--- config.mk ---
export PLATFORM = asap7
export DESIGN_NAME = rom_alu
export DESIGN_NICKNAME = d
export VERILOG_FILES = /design/src/rtl/rom_alu_pkg.sv /design/src/rtl/rom_alu_roll.sv /design/src/rtl/rom_alu.sv
export SDC_FILE = /design/constraint.sdc
export NUM_CORES = 1
export LEC_CHECK = 0
export ABC_CLOCK_PERIOD_IN_PS = 550
export BUFFER_PORTS_ARGS = -buffer_cell BUFx2_ASAP7_75t_R
export CAP_MARGIN = 20
export CORE_MARGIN = 1.5
export CORE_UTILIZATION = 40
export CORNER = TC
export CTS_CLUSTER_DIAMETER = 30
export CTS_CLUSTER_SIZE = 8
export DETAILED_ROUTE_END_ITERATION = 10
export PLACE_DENSITY = 0.59
export RECOVER_POWER = 100
export SYNTH_ARGS = -nofsm -noshare
export SYNTH_HDL_FRONTEND = slang
export SYNTH_SLANG_ARGS = --single-unit
--- constraint.sdc ---
# times in ps, capacitances in fF
create_clock -name clk -period 550 [get_ports clk]
set_input_delay 27.5 -clock clk [delete_from_list [all_inputs] [get_ports clk]]
set_output_delay 27.5 -clock clk [all_outputs]
set_load 0.5 [all_outputs]
--- src/rtl/rom_alu_pkg.sv ---
// Shared constants for the rom_alu datapath slice: width default, runit and rollop codes.
package rom_alu_pkg;

  localparam int unsigned ALU_WIDTH = 16;

  localparam logic [3:0] RU_IDLE = 4'b0000;
  localparam logic [3:0] RU_ADD  = 4'b1000;
  localparam logic [3:0] RU_AND  = 4'b1001;
  localparam logic [3:0] RU_OR   = 4'b1010;
  localparam logic [3:0] RU_XOR  = 4'b1011;
  localparam logic [3:0] RU_ROLL = 4'b0100;
  localparam logic [3:0] RU_NOT  = 4'b0101;
  localparam logic [3:0] RU_CS1  = 4'b0110;
  localparam logic [3:0] RU_CS2  = 4'b0111;

  localparam logic [2:0] RO_SHL  = 3'b000;
  localparam logic [2:0] RO_SHR  = 3'b001;
  localparam logic [2:0] RO_RCL  = 3'b010;
  localparam logic [2:0] RO_RCR  = 3'b011;
  localparam logic [2:0] RO_ASR  = 3'b100;
  localparam logic [2:0] RO_ROL  = 3'b101;
  localparam logic [2:0] RO_ROR  = 3'b110;
  localparam logic [2:0] RO_PASS = 3'b111;

endpackage

--- src/rtl/rom_alu_roll.sv ---
// Single-bit combinational shifter/rotator for rom_alu; only built with ALU_ROLL_EN defined.
`ifdef ALU_ROLL_EN
module rom_alu_roll
  import rom_alu_pkg::*;
#(
  parameter int unsigned WIDTH = ALU_WIDTH
) (
  input  logic [WIDTH-1:0] a_i,
  input  logic             l_i,
  input  logic [2:0]       rollop_i,
  output logic [WIDTH-1:0] y_o,
  output logic             l_out_o,
  output logic             shift_o
);

  // shift_o is low only for PASS, which leaves L untouched
  always_comb begin
    y_o     = a_i;
    l_out_o = 1'b0;
    shift_o = 1'b1;
    case (rollop_i)
      RO_SHL: begin y_o = {a_i[WIDTH-2:0], 1'b0};       l_out_o = a_i[WIDTH-1]; end
      RO_SHR: begin y_o = {1'b0, a_i[WIDTH-1:1]};       l_out_o = a_i[0];       end
      RO_RCL: begin y_o = {a_i[WIDTH-2:0], l_i};        l_out_o = a_i[WIDTH-1]; end
      RO_RCR: begin y_o = {l_i, a_i[WIDTH-1:1]};        l_out_o = a_i[0];       end
      RO_ASR: begin y_o = {a_i[WIDTH-1], a_i[WIDTH-1:1]}; l_out_o = a_i[0];     end
      RO_ROL: begin y_o = {a_i[WIDTH-2:0], a_i[WIDTH-1]}; l_out_o = a_i[WIDTH-1]; end
      RO_ROR: begin y_o = {a_i[0], a_i[WIDTH-1:1]};     l_out_o = a_i[0];       end
      default: shift_o = 1'b0;
    endcase
  end

endmodule
`endif

--- src/rtl/rom_alu.sv ---
// CFT 16-bit ALU slice: A/B operand registers, registered result and L-flag controls.
// Optional rotate/shift unit enabled by defining ALU_ROLL_EN; otherwise ROLL acts as PASS.
module rom_alu
  import rom_alu_pkg::*;
#(
  parameter int unsigned WIDTH = ALU_WIDTH
) (
  input  logic             clk,
  input  logic             reset,
  input  logic             rsthold,
  input  logic [WIDTH-1:0] ibus,
  input  logic             w_a,
  input  logic             w_b,
  input  logic             guard_n,
  input  logic [3:0]       runit,
  input  logic [2:0]       rollop,
  input  logic             l,
  output logic             alu_l_toggle,
  output logic             alu_l_out,
  output logic             alu_l_latch,
  input  logic             ints_n,
  output logic [WIDTH-1:0] y
);

  localparam int unsigned SW = WIDTH + 1;

  logic [WIDTH-1:0] a_q, b_q, y_q, y_d;
  logic             tog_q, tog_d, lout_q, lout_d, latch_q, latch_d;
  logic [SW-1:0]    sum_c, inc_c, dec_c;
  logic [WIDTH-1:0] roll_y_c;
  logic             roll_l_c, roll_shift_c;
  logic             unused_inputs;

`ifdef ALU_ROLL_EN
  rom_alu_roll #(.WIDTH(WIDTH)) u_roll (
    .a_i      (a_q),
    .l_i      (l),
    .rollop_i (rollop),
    .y_o      (roll_y_c),
    .l_out_o  (roll_l_c),
    .shift_o  (roll_shift_c)
  );
  assign unused_inputs = ints_n;
`else
  assign roll_y_c      = a_q;
  assign roll_l_c      = 1'b0;
  assign roll_shift_c  = 1'b0;
  assign unused_inputs = ^{ints_n, guard_n, rollop};
`endif

  assign sum_c = {1'b0, a_q} + {1'b0, b_q};
  assign inc_c = {1'b0, a_q} + SW'(1);
  assign dec_c = {1'b0, a_q} + {1'b0, {WIDTH{1'b1}}};

  // Next result and L controls; everything zero when idle or held
  always_comb begin
    y_d     = '0;
    tog_d   = 1'b0;
    lout_d  = 1'b0;
    latch_d = 1'b0;
    if (rsthold) begin
      case (runit)
        RU_ADD: begin
          y_d    = sum_c[WIDTH-1:0];
          tog_d  = sum_c[WIDTH];
          lout_d = l ^ sum_c[WIDTH];
        end
        RU_AND: y_d = a_q & b_q;
        RU_OR:  y_d = a_q | b_q;
        RU_XOR: y_d = a_q ^ b_q;
        RU_NOT: y_d = ~a_q;
        RU_CS1: begin
          y_d   = inc_c[WIDTH-1:0];
          tog_d = inc_c[WIDTH];
        end
        RU_CS2: begin
          y_d   = dec_c[WIDTH-1:0];
          tog_d = dec_c[WIDTH];
        end
        RU_ROLL: begin
          y_d     = roll_y_c;
          lout_d  = roll_l_c;
          latch_d = roll_shift_c & guard_n;
        end
        default: ;
      endcase
    end
  end

  always_ff @(posedge clk) begin
    if (reset) begin
      a_q     <= '0;
      b_q     <= '0;
      y_q     <= '0;
      tog_q   <= 1'b0;
      lout_q  <= 1'b0;
      latch_q <= 1'b0;
    end else begin
      if (!w_a) a_q <= ibus;
      if (!w_b) b_q <= ibus;
      y_q     <= y_d;
      tog_q   <= tog_d;
      lout_q  <= lout_d;
      latch_q <= latch_d;
    end
  end

  assign y            = y_q;
  assign alu_l_toggle = tog_q;
  assign alu_l_out    = lout_q;
  assign alu_l_latch  = latch_q;

endmodule

-- Yosys cells after proc, flatten, opt, wreduce, memory -nomap -nowiden
Index checks and enable logic that the tools add are counted.
- add/sub/neg operators: 3
- muxes and demuxes: 2
- equality and inequality tests: 8
- reduce and logical (&&, ||, !) cells: 2
- bitwise operators: 7
- operators with widths (kind ; count):
    $pmux 16 s8 ; 1
    $add 16x1->17 const B ; 1
    $add 16x16->17 ; 1
    $add 16x16->17 const B ; 1
    $and 16x16->16 ; 1
    $eq 4x3->1 const B ; 4
    $eq 4x4->1 const B ; 4
    $not 16->16 ; 1
    $or 16x16->16 ; 1
    $xor 16x16->16 ; 1
    $pmux 1 s3 ; 1
    $reduce_or 3->1 ; 1
    $not 1->1 ; 2
    $reduce_or 2->1 ; 1
    $xor 1x1->1 ; 1
- bits of input ports: 31
- output and inout bits: 19
- register bits: 50
- logic and storage cells: 27

-- Logic depth before layout (Yosys ltp)
- word-level depth: 3
- gate-level depth with buffers: 10
- depth with buffers taken out: 9

-- Least setup slack after synthesis
OpenSTA, ideal clock, no wires.
- path type: reg-to-reg
- start point: register a_q[1]
- end point: register y_q[14] (netlist: y[14])
- data arrival time: 329.8 ps
- path buffers: 1
- required time: 532.4 ps
- setup slack: 202.6 ps
- setup time: 17.6 ps
- period minus slack after synthesis: 347.4 ps
- stages on the path, launching flop included: 11
- cells stage by stage: DFFHQNx1 BUFx2 INVx1 FAx1 MAJx2 MAJx2 OA221x2 OA21x2 OAI21x1 AND4x1 OR3x1
- cells in the longest elaborated chain, start to end: 2
- elaborated cells between the ends (all ways): 4
- classes of those cells: 3 x add/sub; 1 x mux
- ends and longest elaborated chain (item ; RTL line ; RTL):
    start: declaration ; rom_alu.sv:27 ; logic [WIDTH-1:0] a_q, b_q, y_q, y_d;
    start signal: assignment ; rom_alu.sv:99 ; if (!w_a) a_q <= ibus;
    $add 16x16->17 (tied with other cells) ; rom_alu.sv:53 ; assign dec_c = {1'b0, a_q} + {1'b0, {WIDTH{1'b1}}};
    $pmux 16 s8 * ; rom_alu.sv:62 ; case (runit)
    end signal: assignment ; rom_alu.sv:101 ; y_q <= y_d;
    end: declaration ; rom_alu.sv:27 ;
Mark *: on every way between the ends. The rest lies on a longest branch, timed or not.
A chain may end at the register's enable or synchronous reset.

-- Worst setup path after layout
- start point: register a_q[2]
- end point: register y_q[13] (netlist: y[13])
Same word-level chain as after synthesis.

==> results.ini <==
[cells_and_area]
antenna-diode-count=0
drive_above_1_share_pct=44.6
nNetsFinal=605
area_growth_pct=7.13
nFillCells=812

[yosys]
ys_ff_latch=50
synth_cell_types=40
ys_seq_area_share_pct=22.6
synth-main-ff-cell=DFFHQNx1
syn-instance-count=549
syn_avg_cell_area_um2=0.117
syn_area_um2=64.4
async_reset_ff_share_pct=0
synth_nets=581
yosysWarnings=1

[global_route]
grt-ovfl-total=0
grt_pass1_wl_um=2240
grt_usage_pct=7.07
grt_max_degree=36
grt_pass1_vias=4532

[worst_setup_path]
path_max_fanout=17
cp-end-kind=register
critPathKind=reg -> reg
worstPathRequired_ps=614
arrival_ps=468
start_kind=register

[route]
drt_first_pass_iters=4
vias=4985
drt-initial-drc-count=162
wl_um=1450
via_per_inst=7.48
wl_per_cell_um=2.18
final_antenna_net_count=0
drc=0

[floorplanning]
die_w_um=15.7
core-area_um2=157
fp.dieH_um=15.7
rows=46
initial_core_util_pct=41.1
dieArea_um2=246
pin_count=50

[clock_network]
cts_buffers=5
path_clk_slew_ps=34
hold_buffers=18
clk_latency_ps=62
clk_path_buf_depth=2
cts_sinks=50
cts_resized=0
post_cts.repair.setup_buffers=0
root_buffer=BUFx4
htree_levels=2
cts_tree=built

[timing]
rsz0062_at_grt=false
slew_headroom_pct=41.6
max_clock_freq_ghz=2.48
hold_viol=0
worstMarginPinSlew_ps=187
finalWorstSetupSlack_ps=146
setup_viol=0
clock_skew_ps=3.99
fin_tns_setup_ps=0
slew_violations=0
finalCritPeriodShare_pct=73.4
period_needed_ps=404

[pwr]
ir_worst_vdd_uv=1060
p_leak_uw=0.0595
power_density_mw_per_mm2=4070

[place]
dp_hpwl_um=1080
port_buffers=43
preCtsSetupSlack_ps=147
place.gp.congestion=0.551

[status]
status=complete, no violations

[run]
max-cap-violations=0

[worst_hold_path]
hold_class=in -> reg

layout by cell type, fill, tap and decap left out, types with 2 or more instances in the layout:
cell	Yosys	layout
AO22x2	3	2
OR4x1	6	6
AO22x1	5	6
OR3x1	21	21
MAJx2	16	16
NOR2x1	12	12
XOR2x2	16	16
BUFx2	40	61
DFFHQNx1	50	50
AO32x1	5	5
AO221x1	13	13
INVx5	0	2
NAND2x1	51	51
OAI21x1	18	18
AND2x2	21	21
OA211x2	47	47
OA21x2	30	30
OR2x2	19	19
OR5x1	3	3
OA22x2	2	2
AOI22x1	3	3
AND3x1	25	25
AND4x1	8	8
INVx1	57	57
BUFx3	4	2
AO21x1	30	30
NAND3x1	3	3
BUFx4	0	5
OA31x2	3	3
AOI21x1	3	3
XNOR2x2	23	23
through the flow:
step           utilization (%)  instances  power [uW]  area [um2]  hold slack [ps]
2_1_floorplan                -        549         211        64.4             42.2
3_3_place_gp              42.6        640         219        66.9             62.9
3_5_place_dp              42.6        640         220        66.9             62.8
4_1_cts                   44.0        666         282        69.1             4.57
5_1_grt                   44.0        666         290        69.0             4.48
6_report                  44.0        666         281        69.0             6.54
synth_stat cells, types with 18 or more instances:
library cell	n	area [um2]
BUFx2	40	2.92
NAND2x1	51	4.46
INVx1	57	2.49
AND2x2	21	1.84
OR3x1	21	1.84
OAI21x1	18	2.10
DFFHQNx1	50	14.6
XNOR2x2	23	3.69
OA21x2	30	3.06
AND3x1	25	2.19
OR2x2	19	1.66
OA211x2	47	5.48
AO21x1	30	2.62
cell families (layout without fill, tap and decap cells):
| kind of cell | count (synthesis) | in the layout | share of synthesized area, % |
|---|---|---|---|
| simple gates | 171 | 171 | 24.1 |
| flops | 50 | 50 | 22.6 |
| other cells | 1 | 1 | 0.0679 |
| fa+ha+maj | 17 | 17 | 3.57 |
| buf+inv | 103 | 128 | 9.39 |
| xor+xnor | 40 | 40 | 9.98 |
| compound gates | 167 | 167 | 30.3 |
power breakdown:
part | internal (uW) | leakage [uW] | switching [uW]
clock network | 20.8 | 0.00106 | 41.9
registers | 113 | 0.0112 | 16.0
logic | 49.7 | 0.0472 | 39.7
total | 183 | 0.0595 | 97.6
critical path, cell delays in order, from the launching register on:
cell      delay [ps]
DFFHQNx1         112
AND4x1            66
AND5x1            64
AND2x2            30
XNOR2x2           34
AO32x1            31
OR4x1             38
OA21x2            24
worst paths after layout:
kind	startpoint	to	slack [ps]	cells past startpoint
max	a_q[2]	y[13]	146	7
max reg2reg	a_q[2]	y[13]	146	7
min reg2reg	b_q[9]	b_q[9]	97	2
min	rsthold	alu_l_toggle	7	3
metal layers:
metal	vias to the layer above	track usage, %	routed length [um]
M1	1969	-	-
M2	2706	16.4	604
M3	280	14.1	692
M4	30	1.95	118
M5	0	1.69	36
M6	0	0	0
M7	-	0	0
state kept, by name, summed over array words and instances, names as in the netlist:
| signal | cells |
|---|---|
| a_q | 16 |
| alu_l_out | 1 |
| alu_l_toggle | 1 |
| b_q | 16 |
| y | 16 |
final cells by class:
class                      instances  area [um2]  share of cell area, %
multi-input combinational        395        43.8                   63.4
sequential                        50        14.6                   21.1
timing repair buffer              63        4.62                   6.69
tap                               92        2.68                   3.89
inverter                          57        2.49                   3.61
clock buffer                       5       0.510                  0.739
clock inverter                     3       0.350                  0.507
tie                                1      0.0437                 0.0634
Note: power is estimated with default switching activity, not from simulation.
